This run uses the IHP SG13G2 PDK with a modified .lib file. The gates' delay, capacitance and power values were changed, so the results differ from those of the original IHP SG13G2. The other PDK files (.lef, .gds, wire RC) are unchanged.

$ cat src/rtl/lockin_pkg.sv
// Shared types and helpers for the lock-in amplifier datapath.
package lockin_pkg;

  localparam logic MODE_HALF = 1'b0;
  localparam logic MODE_FULL = 1'b1;

  typedef enum logic {
    IDLE = 1'b0,
    RUN  = 1'b1
  } demod_state_t;

  // Result packs {sum[63:0], clamped}; callers cast down to their width.
  function automatic logic [64:0] sat_add(
    input logic signed [63:0] a,
    input logic signed [63:0] b,
    input int unsigned        w
  );
    logic signed [64:0] sum;
    logic signed [64:0] hi;
    logic signed [64:0] lo;
    logic signed [63:0] val;
    logic               clamp;
    sum   = $signed({a[63], a}) + $signed({b[63], b});
    hi    = (65'sd1 <<< (w - 1)) - 65'sd1;
    lo    = -(65'sd1 <<< (w - 1));
    val   = sum[63:0];
    clamp = 1'b0;
    if (sum > hi) begin
      val   = hi[63:0];
      clamp = 1'b1;
    end else if (sum < lo) begin
      val   = lo[63:0];
      clamp = 1'b1;
    end
    return {val, clamp};
  endfunction

endpackage

$ cat src/rtl/synchro_demodulator_if.sv
// Sample/control/result bundle of the synchro demodulator.
interface synchro_demodulator_if #(
  parameter int DATA_W = 14,
  parameter int ACC_W  = 32,
  parameter int CNT_W  = 16
);

  logic                     en;
  logic                     mode_full;
  logic                     chopper_sig;
  logic signed [DATA_W-1:0] in_sig;
  logic signed [DATA_W:0]   mix_out;
  logic signed [ACC_W-1:0]  acc_out;
  logic [CNT_W-1:0]         samp_cnt;
  logic                     ovf_out;
  logic                     out_valid;

  modport master (
    output en, mode_full, chopper_sig, in_sig,
    input  mix_out, acc_out, samp_cnt, ovf_out, out_valid
  );

  modport slave (
    input  en, mode_full, chopper_sig, in_sig,
    output mix_out, acc_out, samp_cnt, ovf_out, out_valid
  );

endinterface

$ cat src/rtl/chopper_edge_detect.sv
// Chopper level alignment and rising-edge detect.
// SYNCHRO_DEMOD_CHOPPER_SYNC_EN adds a 2-flop input synchroniser.
module chopper_edge_detect (
  input  logic clk_in,
  input  logic rst_in,
  input  logic chop_in,
  output logic chop_o,
  output logic rise_o
);

`ifdef SYNCHRO_DEMOD_CHOPPER_SYNC_EN
  logic [1:0] sync_d;
  logic [1:0] sync_q;

  always_comb begin
    sync_d = {sync_q[0], chop_in};
  end

  always_ff @(posedge clk_in) begin
    if (rst_in) begin
      sync_q <= '0;
    end else begin
      sync_q <= sync_d;
    end
  end

  assign chop_o = sync_q[1];
`else
  assign chop_o = chop_in;
`endif

  // lvl follows the mix register, prev one cycle behind it
  logic lvl_d, lvl_q;
  logic prev_d, prev_q;

  always_comb begin
    lvl_d  = chop_o;
    prev_d = lvl_q;
  end

  always_ff @(posedge clk_in) begin
    if (rst_in) begin
      lvl_q  <= 1'b0;
      prev_q <= 1'b0;
    end else begin
      lvl_q  <= lvl_d;
      prev_q <= prev_d;
    end
  end

  assign rise_o = lvl_q & ~prev_q;

endmodule

$ cat src/rtl/synchro_demodulator.sv
// Phase-sensitive mixer plus per-frame saturating integrator.
// SYNCHRO_DEMOD_CHOPPER_SYNC_EN synchronises the chopper and delays in_sig.
module synchro_demodulator
  import lockin_pkg::*;
#(
  parameter int DATA_W    = 14,
  parameter int ACC_W     = 32,
  parameter int N_PERIODS = 4,
  parameter int CNT_W     = 16
) (
  input logic                  clk_in,
  input logic                  rst_in,
  synchro_demodulator_if.slave bus
);

  localparam int PER_W = (N_PERIODS > 1) ? $clog2(N_PERIODS) : 1;
  localparam logic [PER_W-1:0] PER_LAST = PER_W'(N_PERIODS - 1);
  localparam int EXT_W = ACC_W - DATA_W - 1;

  logic                     chop;
  logic                     rise;
  logic signed [DATA_W-1:0] samp;
  logic signed [DATA_W:0]   in_ext;
  logic signed [DATA_W:0]   mix_d, mix_q;
  logic signed [ACC_W-1:0]  mix_ext;
  logic [ACC_W:0]           sum_pk;
  logic signed [ACC_W-1:0]  acc_d, acc_q;
  logic signed [ACC_W-1:0]  acc_out_d, acc_out_q;
  logic [CNT_W-1:0]         cnt_d, cnt_q, cnt_inc;
  logic [CNT_W-1:0]         samp_cnt_d, samp_cnt_q;
  logic [PER_W-1:0]         per_d, per_q;
  logic                     ovf_d, ovf_q;
  logic                     ovf_out_d, ovf_out_q;
  logic                     vld_d, vld_q;
  demod_state_t             state_d, state_q;

  chopper_edge_detect u_edge (
    .clk_in (clk_in),
    .rst_in (rst_in),
    .chop_in(bus.chopper_sig),
    .chop_o (chop),
    .rise_o (rise)
  );

`ifdef SYNCHRO_DEMOD_CHOPPER_SYNC_EN
  logic signed [DATA_W-1:0] dly1_d, dly1_q;
  logic signed [DATA_W-1:0] dly2_d, dly2_q;

  always_comb begin
    dly1_d = bus.in_sig;
    dly2_d = dly1_q;
  end

  always_ff @(posedge clk_in) begin
    if (rst_in) begin
      dly1_q <= '0;
      dly2_q <= '0;
    end else begin
      dly1_q <= dly1_d;
      dly2_q <= dly2_d;
    end
  end

  assign samp = dly2_q;
`else
  assign samp = bus.in_sig;
`endif

  // widen first so negating the most negative sample is exact
  always_comb begin
    in_ext = {samp[DATA_W-1], samp};
    mix_d  = '0;
    if (chop) begin
      mix_d = in_ext;
    end else if (bus.mode_full == MODE_FULL) begin
      mix_d = -in_ext;
    end
  end

  always_comb begin
    mix_ext = {{EXT_W{mix_q[DATA_W]}}, mix_q};
    sum_pk  = (ACC_W + 1)'(sat_add(64'(acc_q), 64'(mix_ext), ACC_W));
    cnt_inc = (&cnt_q) ? cnt_q : cnt_q + CNT_W'(1);
  end

  always_comb begin
    state_d    = state_q;
    acc_d      = acc_q;
    cnt_d      = cnt_q;
    per_d      = per_q;
    ovf_d      = ovf_q;
    acc_out_d  = acc_out_q;
    samp_cnt_d = samp_cnt_q;
    ovf_out_d  = ovf_out_q;
    vld_d      = 1'b0;
    if (!bus.en) begin
      state_d = IDLE;
      acc_d   = '0;
      cnt_d   = '0;
      per_d   = '0;
      ovf_d   = 1'b0;
    end else begin
      unique case (state_q)
        IDLE: begin
          if (rise) begin
            state_d = RUN;
            acc_d   = mix_ext;
            cnt_d   = CNT_W'(1);
            per_d   = '0;
            ovf_d   = 1'b0;
          end
        end
        RUN: begin
          if (rise && per_q == PER_LAST) begin
            acc_out_d  = acc_q;
            samp_cnt_d = cnt_q;
            ovf_out_d  = ovf_q;
            vld_d      = 1'b1;
            acc_d      = mix_ext;
            cnt_d      = CNT_W'(1);
            per_d      = '0;
            ovf_d      = 1'b0;
          end else begin
            acc_d = sum_pk[ACC_W:1];
            ovf_d = ovf_q | sum_pk[0];
            cnt_d = cnt_inc;
            if (rise) begin
              per_d = per_q + PER_W'(1);
            end
          end
        end
        default: state_d = IDLE;
      endcase
    end
  end

  always_ff @(posedge clk_in) begin
    if (rst_in) begin
      mix_q      <= '0;
      state_q    <= IDLE;
      acc_q      <= '0;
      cnt_q      <= '0;
      per_q      <= '0;
      ovf_q      <= 1'b0;
      acc_out_q  <= '0;
      samp_cnt_q <= '0;
      ovf_out_q  <= 1'b0;
      vld_q      <= 1'b0;
    end else begin
      mix_q      <= mix_d;
      state_q    <= state_d;
      acc_q      <= acc_d;
      cnt_q      <= cnt_d;
      per_q      <= per_d;
      ovf_q      <= ovf_d;
      acc_out_q  <= acc_out_d;
      samp_cnt_q <= samp_cnt_d;
      ovf_out_q  <= ovf_out_d;
      vld_q      <= vld_d;
    end
  end

  assign bus.mix_out   = mix_q;
  assign bus.acc_out   = acc_out_q;
  assign bus.samp_cnt  = samp_cnt_q;
  assign bus.ovf_out   = ovf_out_q;
  assign bus.out_valid = vld_q;

endmodule

$ cat src/flat_wrapper.sv
// flat-port wrapper written by rule: the top's interface ports become plain ports
module synchro_demodulator_flat import lockin_pkg::*;
#(
  parameter int DATA_W    = 14,
  parameter int ACC_W     = 32,
  parameter int N_PERIODS = 4,
  parameter int CNT_W     = 16
)
  (clk_in, rst_in, bus_en, bus_mode_full, bus_chopper_sig, bus_in_sig, bus_mix_out, bus_acc_out, bus_samp_cnt, bus_ovf_out, bus_out_valid);
  synchro_demodulator_if #(.DATA_W(DATA_W), .ACC_W(ACC_W), .CNT_W(CNT_W)) bus_i ();
  input logic clk_in;
  input logic rst_in;
  input wire logic [$bits(bus_i.en)-1:0] bus_en;
  input wire logic [$bits(bus_i.mode_full)-1:0] bus_mode_full;
  input wire logic [$bits(bus_i.chopper_sig)-1:0] bus_chopper_sig;
  input wire logic [$bits(bus_i.in_sig)-1:0] bus_in_sig;
  output wire logic [$bits(bus_i.mix_out)-1:0] bus_mix_out;
  output wire logic [$bits(bus_i.acc_out)-1:0] bus_acc_out;
  output wire logic [$bits(bus_i.samp_cnt)-1:0] bus_samp_cnt;
  output wire logic [$bits(bus_i.ovf_out)-1:0] bus_ovf_out;
  output wire logic [$bits(bus_i.out_valid)-1:0] bus_out_valid;
  assign bus_i.en = bus_en;
  assign bus_i.mode_full = bus_mode_full;
  assign bus_i.chopper_sig = bus_chopper_sig;
  assign bus_i.in_sig = bus_in_sig;
  assign bus_mix_out = bus_i.mix_out;
  assign bus_acc_out = bus_i.acc_out;
  assign bus_samp_cnt = bus_i.samp_cnt;
  assign bus_ovf_out = bus_i.ovf_out;
  assign bus_out_valid = bus_i.out_valid;
  synchro_demodulator #(.DATA_W(DATA_W), .ACC_W(ACC_W), .N_PERIODS(N_PERIODS), .CNT_W(CNT_W)) u_core (.clk_in(clk_in), .rst_in(rst_in), .bus(bus_i));
endmodule
$ cat config.mk
export PLATFORM = ihp-sg13g2
export DESIGN_NAME = synchro_demodulator_flat
export DESIGN_NICKNAME = d
export VERILOG_FILES = /design/src/rtl/lockin_pkg.sv /design/src/rtl/synchro_demodulator_if.sv /design/src/rtl/chopper_edge_detect.sv /design/src/rtl/synchro_demodulator.sv /design/src/flat_wrapper.sv
export SDC_FILE = /design/constraint.sdc
export NUM_CORES = 1
export LEC_CHECK = 0
export BUFFER_PORTS_ARGS = -buffer_cell sg13g2_buf_4
export CAP_MARGIN = 5
export CORE_MARGIN = 20
export CORE_UTILIZATION = 59
export CTS_CLUSTER_SIZE = 6
export DETAILED_ROUTE_END_ITERATION = 10
export LIB_FILES = /design/modified/sg13g2_stdcell_typ_1p20V_25C.lib
export PLACE_DENSITY = 0.82
export SYNTH_ARGS = -nofsm -noshare
export SYNTH_HDL_FRONTEND = slang
export SYNTH_SLANG_ARGS = --single-unit
$ cat constraint.sdc
create_clock -name clk_in -period 2.92 [get_ports clk_in]
set_clock_uncertainty 0.2 [all_clocks]
set_input_delay 0 -clock clk_in [delete_from_list [all_inputs] [get_ports clk_in]]
set_output_delay 0 -clock clk_in [all_outputs]
set_load 0.005 [all_outputs]
$ cat ihp-sg13g2_excerpts/config.mk
# Excerpt of ihp-sg13g2/config.mk
# A value set with ?= is a default, which the design's own settings replace.
export DONT_USE_CELLS += \
sg13g2_lgcp_1 \
sg13g2_sighold \
sg13g2_slgcp_1 \
sg13g2_dfrbp_2
export IO_PLACER_V ?= Metal2
export IO_PLACER_H ?= Metal3
export CORE_MARGIN ?= 17.5
export PLACE_DENSITY ?= 0.65
export MIN_ROUTING_LAYER    ?= Metal2
export MAX_ROUTING_LAYER    ?= Metal5
$ cat ihp-sg13g2_excerpts/tech.lef
# Excerpt of ihp-sg13g2/lef/sg13g2_tech.lef
LAYER Metal1
  TYPE ROUTING ;
  DIRECTION HORIZONTAL ;
  PITCH 0.42 ;
  WIDTH 0.16 ;
END Metal1
LAYER Metal2
  TYPE ROUTING ;
  DIRECTION VERTICAL ;
  PITCH 0.48 ;
  WIDTH 0.20 ;
END Metal2
LAYER Metal3
  TYPE ROUTING ;
  DIRECTION HORIZONTAL ;
  PITCH 0.42 ;
  WIDTH 0.20 ;
END Metal3
LAYER Metal4
  TYPE ROUTING ;
  DIRECTION VERTICAL ;
  PITCH 0.48 ;
  WIDTH 0.20 ;
END Metal4
LAYER Metal5
  TYPE ROUTING ;
  DIRECTION HORIZONTAL ;
  PITCH 0.42 ;
  WIDTH 0.20 ;
END Metal5
# Excerpt of ihp-sg13g2/lef/sg13g2_stdcell.lef
SITE CoreSite
  CLASS CORE ;
  SIZE 0.48 BY 3.78 ;
END CoreSite
$ cat ihp-sg13g2_excerpts/setRC.tcl
# Excerpt of ihp-sg13g2/setRC.tcl
# Resistance in kohm and capacitance in pF, per um of wire. Final timing uses extracted values instead.
set_layer_rc -layer Metal2 -resistance 2.53519E-03 -capacitance 1.69121E-04
set_layer_rc -layer Metal3 -resistance 1.54329E-03 -capacitance 1.82832E-04
set_layer_rc -layer Metal4 -resistance 6.31424E-04 -capacitance 1.66454E-04
set_layer_rc -layer Metal5 -resistance 6.84051E-04 -capacitance 8.57431E-05
set_wire_rc -signal -resistance 2.07259E-03 -capacitance 1.73072E-04
set_wire_rc -clock -resistance 2.48603E-03 -capacitance 1.44812E-04
$ cat ihp-sg13g2_excerpts/modified/cells.lib
/* modified .lib: these are not the original PDK's values */
/* An excerpt, not the whole library; the values are the modified ones that the flow read. It holds,
   for a selection of cell families, the type with the most total area after synthesis (run 1). Some
   cells of the worst setup path after synthesis (run 1) are included. Some of that path's arcs have
   their delay table, with only the index points near the path's slews and loads. Of an arc's
   conditions, only those that set its delay on the path are kept. The other tables are samples, cut
   to their first index points. Everything else is left out. */
/* /design/modified/sg13g2_stdcell_typ_1p20V_25C.lib (modified) */
library (sg13g2_stdcell_typ_1p20V_25C) {
  delay_model : table_lookup;
  capacitive_load_unit (1,pf);
  leakage_power_unit : "1pW";
  time_unit : "1ns";
  voltage_unit : "1V";
  input_threshold_pct_fall : 50;
  input_threshold_pct_rise : 50;
  nom_voltage : 1.2;
  output_threshold_pct_fall : 50;
  output_threshold_pct_rise : 50;
  slew_lower_threshold_pct_fall : 20;
  slew_lower_threshold_pct_rise : 20;
  slew_upper_threshold_pct_fall : 80;
  slew_upper_threshold_pct_rise : 80;
  power_lut_template (POWER_7x7ds1) {
    variable_1 : input_transition_time;
    variable_2 : total_output_net_capacitance;
  }
  lu_table_template (TIMING_DELAY_7x7ds1) {
    variable_1 : input_net_transition;
    variable_2 : total_output_net_capacitance;
  }
  power_lut_template (passive_POWER_7x1ds1) {
    variable_1 : input_transition_time;
  }
  cell (sg13g2_a21oi_1) {
    area : 9.072;
    cell_leakage_power : 208.348;
    pin (Y) {
      direction : "output";
      function : "!((A1*A2)+B1)";
      internal_power () {
        related_pin : "B1";
        rise_power (POWER_7x7ds1) {
          index_1 ("0.0186, 0.0966, 0.174");
          index_2 ("0.001, 0.0234, 0.039");
          values ( \
            "0.0040568, 0.00486621, 0.00479154", \
            "0.00394927, 0.00441602, 0.0045029", \
            "0.00422784, 0.00427754, 0.00438518" \
          );
        }
      }
    }
    pin (A1) {
      direction : "input";
      capacitance : 0.00346601;
      rise_capacitance : 0.00343381;
      fall_capacitance : 0.00349821;
    }
    pin (A2) {
      direction : "input";
      capacitance : 0.00350691;
      rise_capacitance : 0.00356019;
      fall_capacitance : 0.00345363;
    }
    pin (B1) {
      direction : "input";
      capacitance : 0.00331003;
      rise_capacitance : 0.00339112;
      fall_capacitance : 0.00322896;
    }
  }
  cell (sg13g2_a221oi_1) {
    area : 14.5152;
    pin (Y) {
      direction : "output";
      function : "!((A1*A2)+(B1*B2)+C1)";
      timing () {
        related_pin : "A1";
        timing_sense : negative_unate;
        timing_type : combinational;
        when : "(A2 * B1 * !B2 * !C1)";
        cell_rise (TIMING_DELAY_7x7ds1) {
          index_1 ("0.0186, 0.0966");
          index_2 ("0.001, 0.0234");
          values ( \
            "0.0907715, 0.261248", \
            "0.114866, 0.28713" \
          );
        }
      }
    }
    pin (A1) {
      direction : "input";
      capacitance : 0.00341153;
      rise_capacitance : 0.00338244;
      fall_capacitance : 0.00344063;
    }
    pin (A2) {
      direction : "input";
      capacitance : 0.00345284;
      rise_capacitance : 0.00350837;
      fall_capacitance : 0.00339732;
    }
    pin (B1) {
      direction : "input";
      capacitance : 0.00336321;
      rise_capacitance : 0.00335364;
      fall_capacitance : 0.00337278;
    }
    pin (B2) {
      direction : "input";
      capacitance : 0.00347368;
      rise_capacitance : 0.00354804;
      fall_capacitance : 0.00339933;
    }
    pin (C1) {
      direction : "input";
      capacitance : 0.00328429;
      rise_capacitance : 0.00337338;
      fall_capacitance : 0.00319519;
    }
  }
  cell (sg13g2_and2_1) {
    area : 9.072;
    cell_leakage_power : 191.278;
    pin (X) {
      direction : "output";
      function : "(A*B)";
      timing () {
        related_pin : "A";
        timing_sense : positive_unate;
        timing_type : combinational;
        cell_rise (TIMING_DELAY_7x7ds1) {
          index_1 ("0.0186, 0.0966, 0.174");
          index_2 ("0.001, 0.0234");
          values ( \
            "0.051712, 0.105364", \
            "0.07682, 0.131231", \
            "0.0932966, 0.148352" \
          );
        }
      }
    }
    pin (A) {
      direction : "input";
      capacitance : 0.00282224;
      rise_capacitance : 0.00282425;
      fall_capacitance : 0.00282022;
    }
    pin (B) {
      direction : "input";
      capacitance : 0.00281509;
      rise_capacitance : 0.00287434;
      fall_capacitance : 0.00275584;
    }
  }
  cell (sg13g2_buf_1) {
    area : 7.2576;
    cell_leakage_power : 132.38;
    pin (X) {
      direction : "output";
      function : "A";
    }
    pin (A) {
      direction : "input";
      capacitance : 0.00233129;
      rise_capacitance : 0.00236151;
      fall_capacitance : 0.00230107;
    }
  }
  cell (sg13g2_buf_8) {
    area : 23.5872;
    pin (X) {
      direction : "output";
      function : "A";
      timing () {
        related_pin : "A";
        timing_sense : positive_unate;
        timing_type : combinational;
        cell_fall (TIMING_DELAY_7x7ds1) {
          index_1 ("0.0966, 0.174");
          index_2 ("0.001, 0.1872");
          values ( \
            "0.10621, 0.176968", \
            "0.132433, 0.205485" \
          );
        }
      }
    }
    pin (A) {
      direction : "input";
      capacitance : 0.00882275;
      rise_capacitance : 0.00897012;
      fall_capacitance : 0.0086754;
    }
  }
  cell (sg13g2_dfrbpq_1) {
    area : 48.9888;
    cell_leakage_power : 627.935;
    pin (Q) {
      direction : "output";
      function : "IQ";
      timing () {
        related_pin : "CLK";
        timing_sense : non_unate;
        timing_type : rising_edge;
        cell_rise (TIMING_DELAY_7x7ds1) {
          index_1 ("0.0186, 0.0966, 0.174");
          index_2 ("0.001, 0.0234, 0.039");
          values ( \
            "0.209458, 0.296885, 0.354928", \
            "0.259803, 0.348001, 0.4062", \
            "0.2942, 0.382235, 0.440419" \
          );
        }
      }
    }
    pin (CLK) {
      direction : "input";
      capacitance : 0.00321283;
      rise_capacitance : 0.00344445;
      fall_capacitance : 0.00294261;
      internal_power () {
        rise_power (passive_POWER_7x1ds1) {
          index_1 ("0.0186, 0.0966");
          values ( \
            "0.0128143, 0.0123662" \
          );
        }
      }
    }
    pin (D) {
      direction : "input";
      capacitance : 0.00164676;
      rise_capacitance : 0.00163505;
      fall_capacitance : 0.00165848;
    }
    pin (RESET_B) {
      direction : "input";
      capacitance : 0.00590053;
      rise_capacitance : 0.00591204;
      fall_capacitance : 0.00589092;
    }
    ff (IQ,IQN) {
      clear : "RESET_B'";
      clocked_on : "CLK";
      next_state : "D";
    }
  }
  cell (sg13g2_inv_1) {
    area : 5.4432;
    cell_leakage_power : 106.475;
    pin (Y) {
      direction : "output";
      function : "!(A)";
      timing () {
        related_pin : "A";
        timing_sense : negative_unate;
        timing_type : combinational;
        cell_fall (TIMING_DELAY_7x7ds1) {
          index_1 ("0.0966, 0.174, 0.3294");
          index_2 ("0.001, 0.0234, 0.039");
          values ( \
            "0.0531768, 0.157919, 0.208346", \
            "0.0675451, 0.203539, 0.26287", \
            "0.0857173, 0.271806, 0.348344" \
          );
        }
      }
    }
    pin (A) {
      direction : "input";
      capacitance : 0.00321154;
      rise_capacitance : 0.0032695;
      fall_capacitance : 0.0031536;
    }
  }
  cell (sg13g2_mux2_1) {
    area : 18.144;
    cell_leakage_power : 633.091;
    pin (X) {
      direction : "output";
      function : "(!S*A0)+(S*A1)";
      timing () {
        related_pin : "A0";
        timing_sense : positive_unate;
        timing_type : combinational;
        cell_rise (TIMING_DELAY_7x7ds1) {
          index_1 ("0.0186, 0.0966, 0.174");
          index_2 ("0.001, 0.0234, 0.039");
          values ( \
            "0.103424, 0.195873, 0.253983", \
            "0.149915, 0.242799, 0.301036", \
            "0.181552, 0.275605, 0.334029" \
          );
        }
      }
    }
    pin (A0) {
      direction : "input";
      capacitance : 0.00250249;
      rise_capacitance : 0.00254071;
      fall_capacitance : 0.00246427;
    }
    pin (A1) {
      direction : "input";
      capacitance : 0.00259615;
      rise_capacitance : 0.00263421;
      fall_capacitance : 0.00255809;
    }
    pin (S) {
      direction : "input";
      capacitance : 0.00454528;
      rise_capacitance : 0.00458693;
      fall_capacitance : 0.00450363;
    }
  }
  cell (sg13g2_nand2_1) {
    area : 7.2576;
    cell_leakage_power : 177.928;
    pin (Y) {
      direction : "output";
      function : "!(A*B)";
      internal_power () {
        related_pin : "B";
        rise_power (POWER_7x7ds1) {
          index_1 ("0.0186, 0.0966, 0.174");
          index_2 ("0.001, 0.0234, 0.039");
          values ( \
            "0.00391303, 0.00420899, 0.00415948", \
            "0.00360701, 0.00393591, 0.00394634", \
            "0.00384038, 0.00381221, 0.00388665" \
          );
        }
      }
    }
    pin (A) {
      direction : "input";
      capacitance : 0.00372285;
      rise_capacitance : 0.00377666;
      fall_capacitance : 0.00366904;
    }
    pin (B) {
      direction : "input";
      capacitance : 0.00384177;
      rise_capacitance : 0.00399388;
      fall_capacitance : 0.00368966;
    }
  }
  cell (sg13g2_nand3_1) {
    area : 9.072;
    pin (Y) {
      direction : "output";
      function : "!(A*B*C)";
      timing () {
        related_pin : "C";
        timing_sense : negative_unate;
        timing_type : combinational;
        cell_fall (TIMING_DELAY_7x7ds1) {
          index_1 ("0.174, 0.3294");
          index_2 ("0.001, 0.0234, 0.039");
          values ( \
            "0.0958934, 0.240176, 0.331048", \
            "0.118319, 0.283612, 0.379719" \
          );
        }
      }
    }
    pin (A) {
      direction : "input";
      capacitance : 0.0037149;
      rise_capacitance : 0.0037613;
      fall_capacitance : 0.0036685;
    }
    pin (B) {
      direction : "input";
      capacitance : 0.00388224;
      rise_capacitance : 0.00401823;
      fall_capacitance : 0.00374625;
    }
    pin (C) {
      direction : "input";
      capacitance : 0.00384313;
      rise_capacitance : 0.00399932;
      fall_capacitance : 0.00368694;
    }
  }
  cell (sg13g2_nor2_1) {
    area : 7.2576;
    cell_leakage_power : 201.504;
    pin (Y) {
      direction : "output";
      function : "!(A+B)";
    }
    pin (A) {
      direction : "input";
      capacitance : 0.00395288;
      rise_capacitance : 0.00391583;
      fall_capacitance : 0.00398993;
    }
    pin (B) {
      direction : "input";
      capacitance : 0.00379478;
      rise_capacitance : 0.0038906;
      fall_capacitance : 0.00369894;
    }
  }
  cell (sg13g2_nor2_2) {
    area : 10.8864;
    pin (Y) {
      direction : "output";
      function : "!(A+B)";
      timing () {
        related_pin : "B";
        timing_sense : negative_unate;
        timing_type : combinational;
        cell_fall (TIMING_DELAY_7x7ds1) {
          index_1 ("0.0966, 0.174, 0.3294, 0.6408");
          index_2 ("0.001, 0.0234, 0.039, 0.0648");
          values ( \
            "0.0436556, 0.0983663, 0.123667, 0.160397", \
            "0.0548974, 0.127536, 0.1599, 0.203809", \
            "0.0684531, 0.1699, 0.213056, 0.270976", \
            "0.0856194, 0.22888, 0.290758, 0.369664" \
          );
        }
      }
    }
    pin (A) {
      direction : "input";
      capacitance : 0.00754432;
      rise_capacitance : 0.00748488;
      fall_capacitance : 0.00760375;
    }
    pin (B) {
      direction : "input";
      capacitance : 0.00728562;
      rise_capacitance : 0.00747646;
      fall_capacitance : 0.00709476;
    }
  }
  cell (sg13g2_nor4_2) {
    area : 21.7728;
    pin (Y) {
      direction : "output";
      function : "!(A+B+C+D)";
      timing () {
        related_pin : "A";
        timing_sense : negative_unate;
        timing_type : combinational;
        cell_rise (TIMING_DELAY_7x7ds1) {
          index_1 ("0.0186, 0.0966, 0.174");
          index_2 ("0.001, 0.0468");
          values ( \
            "0.125661, 0.436309", \
            "0.154426, 0.465696", \
            "0.173245, 0.487769" \
          );
        }
      }
    }
    pin (A) {
      direction : "input";
      capacitance : 0.00748654;
      rise_capacitance : 0.00740006;
      fall_capacitance : 0.00757302;
    }
    pin (B) {
      direction : "input";
      capacitance : 0.00743231;
      rise_capacitance : 0.00740975;
      fall_capacitance : 0.00745485;
    }
    pin (C) {
      direction : "input";
      capacitance : 0.00737368;
      rise_capacitance : 0.0074102;
      fall_capacitance : 0.00733716;
    }
    pin (D) {
      direction : "input";
      capacitance : 0.00719416;
      rise_capacitance : 0.00743428;
      fall_capacitance : 0.00695404;
    }
  }
  cell (sg13g2_o21ai_1) {
    area : 9.072;
    cell_leakage_power : 217.821;
    pin (Y) {
      direction : "output";
      function : "!((A1+A2)*B1)";
      timing () {
        related_pin : "A1";
        timing_sense : negative_unate;
        timing_type : combinational;
        cell_rise (TIMING_DELAY_7x7ds1) {
          index_1 ("0.0186, 0.0966, 0.174");
          index_2 ("0.001, 0.0234");
          values ( \
            "0.0935781, 0.313078", \
            "0.133488, 0.358445", \
            "0.159438, 0.397271" \
          );
        }
      }
    }
    pin (A1) {
      direction : "input";
      capacitance : 0.00394471;
      rise_capacitance : 0.00405309;
      fall_capacitance : 0.00383634;
    }
    pin (A2) {
      direction : "input";
      capacitance : 0.0039085;
      rise_capacitance : 0.00412722;
      fall_capacitance : 0.00368978;
    }
    pin (B1) {
      direction : "input";
      capacitance : 0.00375527;
      rise_capacitance : 0.00386056;
      fall_capacitance : 0.00364998;
    }
  }
  cell (sg13g2_or3_1) {
    area : 12.7008;
    cell_leakage_power : 248.723;
    pin (X) {
      direction : "output";
      function : "(A+B+C)";
      timing () {
        related_pin : "A";
        timing_sense : positive_unate;
        timing_type : combinational;
        cell_rise (TIMING_DELAY_7x7ds1) {
          index_1 ("0.0186, 0.0966, 0.174");
          index_2 ("0.001, 0.0234, 0.039");
          values ( \
            "0.0794044, 0.162602, 0.216366", \
            "0.129694, 0.213377, 0.267091", \
            "0.163884, 0.24891, 0.302578" \
          );
        }
      }
    }
    pin (A) {
      direction : "input";
      capacitance : 0.00241263;
      rise_capacitance : 0.00242247;
      fall_capacitance : 0.0024028;
    }
    pin (B) {
      direction : "input";
      capacitance : 0.0023507;
      rise_capacitance : 0.00238487;
      fall_capacitance : 0.00231652;
    }
    pin (C) {
      direction : "input";
      capacitance : 0.00223486;
      rise_capacitance : 0.00232443;
      fall_capacitance : 0.00214531;
    }
  }
  cell (sg13g2_tiehi) {
    area : 7.2576;
    cell_leakage_power : 131.229;
    pin (L_HI) {
      direction : "output";
      function : "1";
    }
  }
  cell (sg13g2_xnor2_1) {
    area : 14.5152;
    cell_leakage_power : 395.377;
    pin (Y) {
      direction : "output";
      function : "!(A^B)";
      timing () {
        related_pin : "A";
        timing_sense : non_unate;
        timing_type : combinational;
        cell_rise (TIMING_DELAY_7x7ds1) {
          index_1 ("0.0186, 0.0966");
          index_2 ("0.001, 0.0234");
          values ( \
            "0.0576599, 0.1976", \
            "0.0868541, 0.231698" \
          );
        }
      }
    }
    pin (A) {
      direction : "input";
      capacitance : 0.00697102;
      rise_capacitance : 0.00701218;
      fall_capacitance : 0.00692986;
    }
    pin (B) {
      direction : "input";
      capacitance : 0.0063095;
      rise_capacitance : 0.00633592;
      fall_capacitance : 0.00628309;
    }
  }
}
# results with the modified .lib
=== Use of the excerpt's cells after synthesis (run 1) ===
{| class="wikitable"
|+ Instances and area
! cell type !! count !! area of all instances (µm²)
|-
| dfrbpq_1 || 119 || 5,829.7
|-
| nand2_1 || 155 || 1,124.9
|-
| a21oi_1 || 95 || 861.8
|-
| nor2_1 || 90 || 653.2
|-
| o21ai_1 || 63 || 571.5
|-
| buf_1 || 71 || 515.3
|-
| xnor2_1 || 35 || 508.0
|-
| nand3_1 || 29 || 263.1
|-
| mux2_1 || 10 || 181.4
|-
| inv_1 || 26 || 141.5
|-
| and2_1 || 14 || 127.0
|-
| a221oi_1 || 8 || 116.1
|-
| nor4_2 || 4 || 87.1
|-
| or3_1 || 6 || 76.2
|-
| buf_8 || 3 || 70.8
|-
| nor2_2 || 5 || 54.4
|-
| tiehi || 1 || 7.3
|-
| types not in the excerpt (17) || 167 || 1,816.8
|-
| total || 901 || 13,006.2
|}

=== Worst setup path after synthesis (run 1), arc by arc ===
Ideal clock, no wire load.

* Kind: flip-flop to flip-flop
* Launch clock arrival: 0.0000 ns

{| class="wikitable"
|+ Arc by arc
! cell type !! arc !! edge in and out !! slew at the input (ns) !! fanout !! load capacitance (pF) !! arc delay (ns)
|-
| dfrbpq_1 || CLK -> Q || rise -> rise || 0.0000 || 5 || 0.0264 || 0.2960
|-
| nor2_2 || B -> Y || rise -> fall || 0.1545 || 3 || 0.0153 || 0.0955
|-
| nor4_2 || A -> Y || fall -> rise || 0.0651 || 4 || 0.0144 || 0.2335
|-
| nand3_1 || C -> Y || rise -> fall || 0.2062 || 2 || 0.0102 || 0.1615
|-
| nor4_2 || D -> Y || fall -> rise || 0.1234 || 3 || 0.0137 || 0.1932
|-
| nor4_2 || B -> Y || rise -> fall || 0.2076 || 6 || 0.0242 || 0.1502
|-
| nor4_2 || A -> Y || fall -> rise || 0.1020 || 9 || 0.0388 || 0.4127
|-
| nor2_2 || B -> Y || rise -> fall || 0.4304 || 7 || 0.0340 || 0.2225
|-
| buf_8 || A -> X || fall -> fall || 0.1634 || 10 || 0.0351 || 0.1422
|-
| a221oi_1 || A1 -> Y || fall -> rise || 0.0362 || 1 || 0.0033 || 0.1135
|-
| inv_1 || A -> Y || rise -> fall || 0.0968 || 1 || 0.0032 || 0.0637
|-
| a21oi_1 || B1 -> Y || fall -> rise || 0.0422 || 1 || 0.0016 || 0.0479
|}

* Arrival time: 2.1322 ns
* Required time: 2.5571 ns
* Setup slack: 0.4249 ns

# results with the modified .lib
==> results of run 1 <==
-- flip-flops by register name (all words and copies together) (netlist names) --
register              cells
u_core.bus.ovf_out        1
u_core.u_edge.lvl_q       1
u_core.per_q              2
u_core.acc_q             32
u_core.bus.mix_out       15
u_core.cnt_q             16
u_core.bus.out_valid      1
u_core.state_q            1
u_core.u_edge.prev_q      1
u_core.bus.samp_cnt      16
u_core.bus.acc_out       32
u_core.ovf_q              1
-- where the power goes --
group / total (mW) / switching [mW] / internal [mW]
combinational: 0.396 / 0.173 / 0.223
clock: 3.35 / 0.686 / 2.66
sequential: 2.63 / 0.0280 / 2.60
total: 6.37 / 0.887 / 5.48
-- metrics by stage --
stage / util, % / setup WS (ns) / instances
floorplan: - / 0.425 / 1019
global placement: 69.9 / 0.301 / 1088
detailed placement: 69.9 / 0.233 / 1088
CTS: 80.0 / 0.165 / 1182
global route: 80.0 / 0.0110 / 1182
finish: 80.0 / 0.108 / 1182
-- area by class of cell --
| class | instances | area (um2) | area share (%) |
|---|---|---|---|
| multi-input cells | 667 | 6320 | 37.1 |
| flip-flops and latches | 119 | 5830 | 34.2 |
| repair buffers | 193 | 2340 | 13.7 |
| clock buffers | 49 | 1500 | 8.82 |
| tie cells | 119 | 864 | 5.07 |
| inverters | 26 | 142 | 0.830 |
| clock inverters | 9 | 49.0 | 0.287 |
-- metal layers --
| metal | share of wire [%] | wire length [um] |
|---|---|---|
| Metal4 | 5.9 | 1680 |
| Metal3 | 41 | 11800 |
| Metal5 | 0.31 | 87 |
| Metal2 | 52 | 14800 |
-- cells in the final DEF, fill, tap and decap left out, types with 6 or more instances in the layout --
| cell | n |
|---|---|
| buf_16 | 16 |
| buf_4 | 83 |
| tiehi | 119 |
| nand2_1 | 155 |
| buf_1 | 69 |
| a22oi_1 | 32 |
| xor2_1 | 22 |
| buf_8 | 33 |
| a221oi_1 | 8 |
| and2_1 | 14 |
| xnor2_1 | 35 |
| nand3_1 | 29 |
| nand4_1 | 11 |
| o21ai_1 | 63 |
| nor4_1 | 11 |
| dlygate4sd3_1 | 36 |
| a21oi_1 | 95 |
| dfrbpq_1 | 119 |
| nor2_1 | 90 |
| or2_1 | 6 |
| nand2b_1 | 14 |
| nor2b_1 | 17 |
| mux2_1 | 10 |
| inv_1 | 35 |
| nor3_1 | 20 |
| or3_1 | 6 |
-- worst reg2reg max path: stages, from the launching register on --
cell and delay [ns]:
dfrbpq_1 0.31, nor2_1 0.24, o21ai_1 0.28, nand4_1 0.12
a21oi_1 0.12, nor4_2 0.29, buf_1 0.27, buf_1 0.18
mux2_1 0.26, xor2_1 0.12, o21ai_1 0.14, a22oi_1 0.07
inv_1 0.04
-- repair_timing --
action                                  CTS  global route
gates resized for setup                   0             2
endpoints found under the setup margin    0             1
hold endpoints to repair                 62             0
hold buffers                             36             0
-- cell families after synthesis --
logic type	synth area share [%]
simple gates	25.8
compound gates	15.0
flops	44.8
buf+inv	6.61
xor+xnor	6.36
mux	1.40
other cells	0.0558
-- final timing paths --
check | endpoint | slack, ns | depth (start not counted)
worst min-delay path | u_core.bus.samp_cnt[0] | 0.15 | 4
worst max-delay path | u_core.bus.mix_out[13] | 0.11 | 13
worst min register to register | u_core.u_edge.prev_q | 0.16 | 1
worst max register to register | u_core.acc_q[15] | 0.13 | 12
==> summary by stage, run 1 <==
GRT
The Metal3 usage is 15.9%. The via count of the first global-routing pass is 6929. The Metal2 track demand over resource in global routing is 27.5%. The Metal4 usage is 0.337%.

The initial antenna violation count came to 0. The overall global routing resource usage is 10.6%. The total overflow left after global routing is 0. The first global-routing pass estimated 44.7 mm of wire. Entering global routing, the biggest net connects 17 pins. The layer with the highest usage after global routing is Metal2.

STA
The count of final hold-check violations is 0. The final worst-path cycle share is 96.3%. The post-route minimum period is 2.81 ns. The number of max-fanout violations in the final report came to 1. At the pin with the least slew margin, the transition time is 0.553 ns. Setup repair after global routing left no endpoint under its margin. The number of max-slew violations in the final report is 0. Hold timing on the final database bottoms out at a slack of 0.150 ns. Setup violations remaining at the end of the flow were counted as 0. The worst pin sits at a relative slew slack of 78.0%.

Setup total negative slack on the finished layout was measured at 0 ns. The maximum clock rate is 356 MHz.

Worst setup path
The cell with the biggest individual delay on the critical path is dlygate4sd3_1. The critical path's top delay family is buffers and inverters. In this run the critical register-to-register path is launched from u_core.acc_q[5].

The most numerous cell type found on the critical path is dlygate4sd3_1. The start-to-end type of the worst setup path is input pin to flip-flop. The most critical setup path has its startpoint at bus_in_sig[4].

Walking the worst path, the cells encountered are dlygate4sd3_1 > buf_4 > or3_1 > or3_1 > nor3_2 > nor2b_2 > nor2b_1 > nor2b_1 > mux2_1 > a22oi_1 > dlygate4sd3_1 > nor2_1 > dlygate4sd3_1. The critical path required time is 2.95 ns. Of all nets on the critical path, the largest fanout is 3. The kind of launch point of the worst setup path is an input pin.

The worst setup path is captured at a flip-flop. Data arrives at the worst endpoint at 2.84 ns. The number of buffers and inverters on the critical path is 4.

For this run, the slowest stage of the critical path takes 0.43 ns.

Yosys
The number of different library cells in the post-synthesis netlist is 34. For this run, the number of Yosys warnings is 1. Summed over all instances, the cell type with the most area after synthesis is dfrbpq_1. After synthesis, the cell types taking the most area are dfrbpq_1, nand2_1, a21oi_1. Synthesis handed over a netlist of 901 instances. After synthesis, the most frequently instantiated cells are nand2_1, dfrbpq_1, a21oi_1, nor2_1, buf_1. For this run, the leading register cell type out of synthesis is dfrbpq_1. Sequential cells were found to cover 44.8% of the synthesized design area.

Counting flops and latches in the post-synthesis netlist gives 119. The area share of the leading cell type in the synthesized netlist is 44.8%. In the post-synthesis netlist, the cell with the most instances is nand2_1. The average size of a mapped cell is 14.4 um2. After synthesis the cells add up to 0.0130 mm2.

Power
Overall power consumption after layout is estimated at 6.37 mW. The power density of the placed cells is 374 mW/mm2. The cell leakage power is 713 nW. Across the VDD grid, the largest voltage drop is 6.76 mV.

Die
The core region is 0.0213 mm2. The die outline area is 0.0355 mm2. 84 I/O pins were placed. The count of standard-cell rows is 38. For this configuration, the core starts out at a cell density of 61.1%. The height of the die is 188 um. The floorplan die width is 188 um. The well tap count is 0.

Placed design
Detailed placement finished with a half-perimeter wire length of 20.1 mm. Input and output buffers added on the ports amount to 83. After detailed placement, the total cell area comes to 0.0149 mm2. At the end of routability-driven placement, the weighted congestion stood at 0.526.

Layout
The net count reported at finish is 1194. The antenna diode instance count is 0. The layout has 879 filler cells. The proportion of layout cells with a drive suffix above 1 is 12.7%. The post-synthesis to final-layout area growth is 31.1%. The summed area of non-filler cells in the final layout is 0.0170 mm2.

Clock network
The total clock buffers created by CTS is 49. CTS built an H-tree with a depth of 5. At the later pin of the worst-skew pair, clock insertion delay measures 0.39 ns.

No sink is reached through more buffers than the 3 on the longest clock path. The TritonCTS clock tree is done. The TritonCTS sink count is 119. The clock-pin slew on the worst setup and hold paths is 0.03 ns. The number of setup buffers added after CTS is 0. The clock tree root buffer cell is buf_8.

Run status
The final reports fail on fanout limit. The run finished, with violations left.

Routing
The via count of the routed design is 7034. The detail route stage leaves a number of antenna-violating nets equal to 0. In the routed design, unresolved DRC markers number 0. The first detailed-routing pass ran for 5 iterations. After the first detailed-routing iteration, the DRC count stood at 446. The sum of routed wire length over all layers is 28.4 mm. Dividing the detail-routed wire length by the instance count gives 24.0 um. The number of vias per cell after detailed routing is 5.95.

Flow run
The number of max-cap violations is 0.

Min path
The path type of the worst min-delay path is input pin to flip-flop. The launch point of the worst hold path is rst_in.
Power figures use the tool's default switching activity.
==> run 2: changes to the inputs <==
--- a/config.mk
+++ b/config.mk
@@ -8,11 +8,11 @@
 export BUFFER_PORTS_ARGS = -buffer_cell sg13g2_buf_4
 export CAP_MARGIN = 5
 export CORE_MARGIN = 20
-export CORE_UTILIZATION = 59
+export CORE_UTILIZATION = 54
 export CTS_CLUSTER_SIZE = 6
 export DETAILED_ROUTE_END_ITERATION = 10
 export LIB_FILES = /design/modified/sg13g2_stdcell_typ_1p20V_25C.lib
-export PLACE_DENSITY = 0.82
+export PLACE_DENSITY = 0.79
 export SYNTH_ARGS = -nofsm -noshare
 export SYNTH_HDL_FRONTEND = slang
 export SYNTH_SLANG_ARGS = --single-unit
==> constraint.sdc (replaced) <==
create_clock -name clk_in -period 2.4 [get_ports clk_in]
set_clock_uncertainty 0.2 [all_clocks]
set_input_delay 0 -clock clk_in [delete_from_list [all_inputs] [get_ports clk_in]]
set_output_delay 0 -clock clk_in [all_outputs]
set_load 0.005 [all_outputs]
# results with the modified .lib
==> summary by stage, run 2 (same netlist as run 1, synthesis figures left out) <==
Run status
Status: finished with violations (unchanged). Failing checks: fanout limit, setup timing (was fanout limit).

Power
The cell leakage power is 877 nW (was 713 nW). The power density of the placed cells is 433 mW/mm2 (was 374 mW/mm2). The total power is 7.82 mW (was 6.37 mW). The worst voltage drop across the vdd grid was 9.18 mV (was 6.76 mV).

Layout
The commonest non-fill, non-tap cell in the layout is nand2_1 (unchanged). The net count reported at finish is 1282 (was 1194). The proportion of layout cells with a drive suffix above 1 came to 16.8% (was 12.7%). The post-synthesis to final-layout area growth came to 38.9% (was 31.1%). The end-of-flow core utilization was 77.1% (was 80.0%). The antenna diode instance count is 0 (unchanged).

Most frequent cells in the layout: nand2_1, buf_1, tiehi (was nand2_1, dfrbpq_1, tiehi). The final cell count without fillers is 1271 (was 1182).

Placed design
The worst-case setup slack after placement is -0.00752 ns (was 0.233 ns). The post-placement cell count was 1150 (was 1088). The number of buffer cells added on primary ports is 83 (unchanged). The sum of net half-perimeters after detailed placement is 21.2 mm (was 20.1 mm). The final estimated routing congestion in global placement is 0.534 (was 0.526).

STA
The final-report setup violation count is 3 (was 0). The worst path in the final design needs a cycle of 2.43 ns, including I/O delays and setup. Setup repair after global routing missed its margin: yes (was no). The setup slack of the critical path after layout is -0.0271 ns (was 0.108 ns). The number of max-slew violations in the final report is 0 (unchanged). The worst slew margin relative to its limit came to 83.1% (was 78.0%). The count of final hold-check violations is 0 (unchanged).

The transition time at the pin with the least slew margin is 0.424 ns (was 0.553 ns). The maximum clock rate is 412 MHz. The total negative setup slack came to -0.0408 ns (was 0 ns). The number of max-fanout violations in the final report is 1 (unchanged). The final worst-path cycle share is 101%.

Die
The height of the die is 195 um (was 188 um). The area of the core was 0.0234 mm2 (was 0.0213 mm2). The count of standard-cell rows is 40 (was 38). The die outline area is 0.0381 mm2 (was 0.0355 mm2). The well tap count is 0 (unchanged). The number of top-level pins is 84 (unchanged). The initial core utilization is 55.5% (was 61.1%). The floorplan die width came to 195 um (was 188 um).

GRT
The overall global routing resource usage is 10.0% (was 10.6%). The pin count of the biggest net entering global routing was 17 (unchanged). The via count of the first global-routing pass is 7041 (was 6929). The global route total overflow was 0 (unchanged). The initial antenna violation count is 0 (unchanged). The wire length of the first global-routing pass is 45.2 mm (was 44.7 mm).

Worst setup path
The critical path required time is 2.38 ns (was 2.95 ns). The category of the worst setup path capture point was a flip-flop (unchanged). The top fanout value on the critical path is 7 (was 3). The kind of launch point of the worst setup path is a flip-flop (was input pin). The data arrival at the endpoint of the critical path is 2.40 ns (was 2.84 ns). The start-to-end type of the worst setup path is flip-flop to flip-flop (was input pin to flip-flop).

Clock network
The count of H-tree levels built during CTS came to 5 (unchanged). The maximum clock insertion buffer count is 3 (unchanged). The clock-pin slew on the worst setup and hold paths came to 0.03 ns (about the same).

The insertion delay to the later sink of the worst-skew pair is 0.40 ns (was 0.39 ns). The TritonCTS clock tree is done (unchanged). The total clock buffers created by CTS is 49 (unchanged). The clock tree root buffer cell is buf_8 (unchanged). The TritonCTS sink count is 119 (unchanged).

Flow run
The number of max-cap violations was 0 (unchanged).

Routing
The number of DRC markers in iteration 0 is 402 (was 446). The routed length on Metal2 is 16.1 mm (was 14.8 mm). The post-detailed-route wirelength per cell is 23.4 um (was 24.0 um).

The routed length on Metal4 is 1.45 mm (was 1.68 mm). The sum of routed wire length over all layers was 29.7 mm (was 28.4 mm). The total DRC errors in the routed layout is 0 (unchanged). The via count of the routed design was 7334 (was 7034). The number of vias per cell after detailed routing is 5.77 (was 5.95). The post-route antenna net violation count was 0 (unchanged).

The number of detailed-route iterations in the first pass is 4 (was 5). The Metal3 wirelength from detailed routing is 12.2 mm (was 11.8 mm).

Min path
The path type of the worst min-delay path is input pin to flip-flop (unchanged).
==> run 2: through the flow <==
step / cell area, um2 / hold slack [ns]
detailed placement: 15400 / 0.0255
floorplan: 13900 / -0.0695
global placement: 15400 / 0.0252
CTS: 17600 / 0.0124
finish: 18100 / 0.0443
global route: 18100 / 0.0506
==> run 2: timing repair <==
action | 4_1_cts | 5_1_grt
hold buffers | 36 | 0
resized for setup | 8 | 68
setup buffers | 2 | 27
endpoints found under the hold margin | 85 | 0
endpoints found under the setup margin | 10 | 35
pin swaps | 3 | 46
==> run 2: where the power goes <==
| part | internal [mW] | switching (mW) | total, mW |
|---|---|---|---|
| Clock | 3.25 | 0.840 | 4.09 |
| Combinational | 0.300 | 0.235 | 0.536 |
| Sequential | 3.17 | 0.0241 | 3.19 |
==> run 2: cell type report <==
| type | instances | area, um2 |
|---|---|---|
| Clock inverter | 9 | 49.0 |
| Sequential cell | 119 | 5850 |
| Multi-Input combinational cell | 667 | 6480 |
| Fill cell | 1006 | 5370 |
| Inverter | 26 | 142 |
| Timing Repair Buffer | 281 | 3180 |
| Tie cell | 119 | 864 |
| Clock buffer | 50 | 1510 |
==> run 2: path summary, 6_finish.rpt <==
| path | endpoint | startpoint | slack (ns) | depth (start not counted) |
|---|---|---|---|---|
| setup reg to reg | u_core.acc_q[20] | u_core.bus.mix_out[9] | -0.03 | 13 |
| setup / recovery | u_core.acc_q[20] | u_core.bus.mix_out[9] | -0.03 | 13 |
| hold / removal | u_core.bus.mix_out[13] | bus_mode_full | 0.04 | 4 |
| hold reg to reg | u_core.u_edge.prev_q | u_core.u_edge.lvl_q | 0.17 | 1 |
==> run 2: worst max-delay path, stage by stage (launching register included) <==
cell	delay, ns
dfrbpq_2	0.27
and2_2	0.10
nor4_2	0.19
nand3_1	0.17
nor4_2	0.15
buf_2	0.13
nor3_2	0.05
o21ai_1	0.21
buf_2	0.16
nor2_2	0.07
buf_8	0.12
nor4_2	0.15
o21ai_1	0.14
o21ai_1	0.11
==> run 2: per-layer routing <==
layer   vias to the layer above  share of wire [%]  global-route usage (%)
Metal5                        -                  0                       0
Metal4                        0                4.9                   0.278
Metal3                      250                 41                    15.0
Metal2                     3339                 54                    26.2
Metal1                     3745                  -                       -
==> run 3: changes to the inputs <==
--- a/config.mk
+++ b/config.mk
@@ -12,7 +12,7 @@
 export CTS_CLUSTER_SIZE = 6
 export DETAILED_ROUTE_END_ITERATION = 10
 export LIB_FILES = /design/modified/sg13g2_stdcell_typ_1p20V_25C.lib
-export PLACE_DENSITY = 0.79
+export PLACE_DENSITY_LB_ADDON = 0.15
 export SYNTH_ARGS = -nofsm -noshare
 export SYNTH_HDL_FRONTEND = slang
 export SYNTH_SLANG_ARGS = --single-unit
# results with the modified .lib
==> summary by stage, run 3 (same netlist as run 1, synthesis figures left out) <==
Power
The worst voltage drop across the vdd grid is 12.5 mV (was 9.18 mV). The total power is 7.81 mW (was 7.82 mW). The power density of the placed cells is 434 mW/mm2 (was 433 mW/mm2). The cell leakage power is 877 nW (about the same).

Layout
The commonest non-fill, non-tap cell in the layout is nand2_1 (unchanged). The proportion of layout cells with a drive suffix above 1 came to 16.2% (was 16.8%). The antenna diode instance count is 0 (unchanged).

Most frequent cells in the layout: nand2_1, buf_1, tiehi (unchanged). The post-synthesis to final-layout area growth was 38.5% (was 38.9%). The end-of-flow core utilization is 76.8% (was 77.1%). The final cell count without fillers came to 1280 (was 1271). The net count reported at finish is 1291 (was 1282).

Die
The initial core utilization is 55.5% (unchanged). The area of the core came to 0.0234 mm2 (unchanged). The floorplan die width is 195 um (unchanged).

The number of top-level pins is 84 (unchanged). The well tap count was 0 (unchanged). The die outline area is 0.0381 mm2 (unchanged).

The count of standard-cell rows is 40 (unchanged). The height of the die is 195 um (unchanged).

STA
The count of final hold-check violations is 0 (unchanged). The worst slew margin relative to its limit came to 82.4% (was 83.1%). Setup repair after global routing missed its margin: yes (unchanged). The transition time at the pin with the least slew margin came to 0.442 ns (was 0.424 ns). The number of max-slew violations in the final report is 0 (unchanged). The final worst-path cycle share was 102% (was 101%). The maximum clock rate is 409 MHz (was 412 MHz).

The setup slack of the critical path after layout is -0.0446 ns (was -0.0271 ns). The final-report setup violation count was 1 (was 3). The post-route minimum period came to 2.44 ns (was 2.43 ns). The number of max-fanout violations in the final report came to 1 (unchanged).

Flow run
The number of max-cap violations was 0 (unchanged).

GRT
The wire length of the first global-routing pass is 45.8 mm (was 45.2 mm). The pin count of the biggest net entering global routing is 17 (unchanged). The Metal4 usage is 0.197% (was 0.278%).

The via count of the first global-routing pass came to 7103 (was 7041). The overall global routing resource usage is 10.2% (was 10.0%). The Metal2 track demand over resource in global routing is 26.4% (was 26.2%). The global route total overflow came to 0 (unchanged). The layer with the highest usage after global routing is Metal2 (unchanged). The initial antenna violation count came to 0 (unchanged). The Metal3 usage is 15.5% (was 15.0%).

Clock network
The TritonCTS sink count is 119 (unchanged). The clock-pin slew on the worst setup and hold paths came to 0.03 ns (about the same). The clock tree root buffer cell was buf_8 (unchanged). The total clock buffers created by CTS was 49 (unchanged). The maximum clock insertion buffer count is 3 (unchanged). The TritonCTS clock tree is done (unchanged). The count of H-tree levels built during CTS is 5 (unchanged). The insertion delay to the later sink of the worst-skew pair came to 0.40 ns (about the same).

Worst setup path
The data arrival at the endpoint of the critical path is 2.47 ns (was 2.40 ns). The cell with the biggest individual delay on the critical path is dlygate4sd3_1 (was dfrbpq_2). The category of the worst setup path capture point is a flip-flop (unchanged). The top fanout value on the critical path is 3 (was 7). The critical path required time came to 2.43 ns (was 2.38 ns). Cell chain of the critical path: dlygate4sd3_1 > buf_4 > or4_1 > or3_1 > or3_1 > nor3_2 > nor2b_2 > nor2b_2 > nor2_1 > xnor2_1 > dlygate4sd3_1 > nor2_1 (was and2_2 > nor4_2 > nand3_1 > nor4_2 > buf_2 > nor3_2 > o21ai_1 > buf_2 > nor2_2 > buf_8 > nor4_2 > o21ai_1 > o21ai_1). The start-to-end type of the worst setup path is input pin to flip-flop (was flip-flop to flip-flop). The kind of launch point of the worst setup path is an input pin (was flip-flop). The peak per-stage delay on the critical path is 0.42 ns (was 0.27 ns).

Routing
The via count of the routed design was 7339 (was 7334). The post-route antenna net violation count is 0 (unchanged). The number of detailed-route iterations in the first pass is 4 (unchanged). The post-detailed-route wirelength per cell is 23.3 um (was 23.4 um). The number of DRC markers in iteration 0 is 447 (was 402). The total DRC errors in the routed layout is 0 (unchanged).

The number of vias per cell after detailed routing is 5.73 (was 5.77). The sum of routed wire length over all layers is 29.8 mm (was 29.7 mm).

Placed design
The worst-case setup slack after placement is -0.0461 ns (was -0.00752 ns). The final estimated routing congestion in global placement is 0.550 (was 0.534). The post-placement cell count is 1154 (was 1150). The number of buffer cells added on primary ports is 83 (unchanged).

The sum of net half-perimeters after detailed placement is 21.2 mm (about the same).

Run status
Failing checks: fanout limit, setup timing (unchanged). Status: finished with violations (unchanged).

Min path
The path type of the worst min-delay path is input pin to flip-flop (unchanged).
run 3: final timing paths:
| check | from | to | slack (ns) | cells after the start |
|---|---|---|---|---|
| max | bus_in_sig[3] | u_core.bus.mix_out[12] | -0.04 | 12 |
| min | bus_mode_full | u_core.bus.mix_out[13] | 0.06 | 4 |
| max reg2reg | u_core.acc_q[7] | u_core.acc_q[30] | 0.04 | 13 |
| min reg2reg | u_core.u_edge.lvl_q | u_core.u_edge.prev_q | 0.17 | 1 |
run 3: layout make-up:
cell class / count / area (um2)
Multi-Input combinational cell: 667 / 6420
Inverter: 26 / 142
Sequential cell: 119 / 5860
Tie cell: 119 / 864
Clock buffer: 50 / 1510
Clock inverter: 9 / 49.0
Fill cell: 1033 / 5430
Timing Repair Buffer: 290 / 3180
run 3: per-layer routing:
layer   wire length [um]  share of wire [%]
Metal5                18              0.060
Metal4              1560                5.2
Metal3             12500                 42
Metal2             15800                 53
run 3: timing repair:
item | 4_1_cts | 5_1_grt
pin swaps | 6 | 39
endpoints found under the hold margin | 68 | 0
resized for setup | 5 | 40
hold buffers | 35 | 0
setup buffers | 6 | 27
setup endpoints to repair | 10 | 37
run 3: stage by stage:
step / TNS (ns) / hold WS, ns / area (um2)
6_report: -0.0446 / 0.0584 / 18000
5_1_grt: -0.791 / 0.0537 / 18000
4_1_cts: 0 / 0.0509 / 17600
3_5_place_dp: -0.0968 / 0.0293 / 15500
3_3_place_gp: -0.0259 / 0.0288 / 15500
2_1_floorplan: -0.0156 / -0.0695 / 13900
run 3: power by group:
part	internal (mW)	switching, mW
clock	3.25	0.843
combinational	0.301	0.231
sequential	3.17	0.0237
total	6.72	1.10
run 3: worst max-delay path, delay by kind of cell:
family	cells	cell delay, ns
AND/OR/NAND/NOR	8	1.43
buffers and inverters	3	0.90
XOR/XNOR	1	0.13
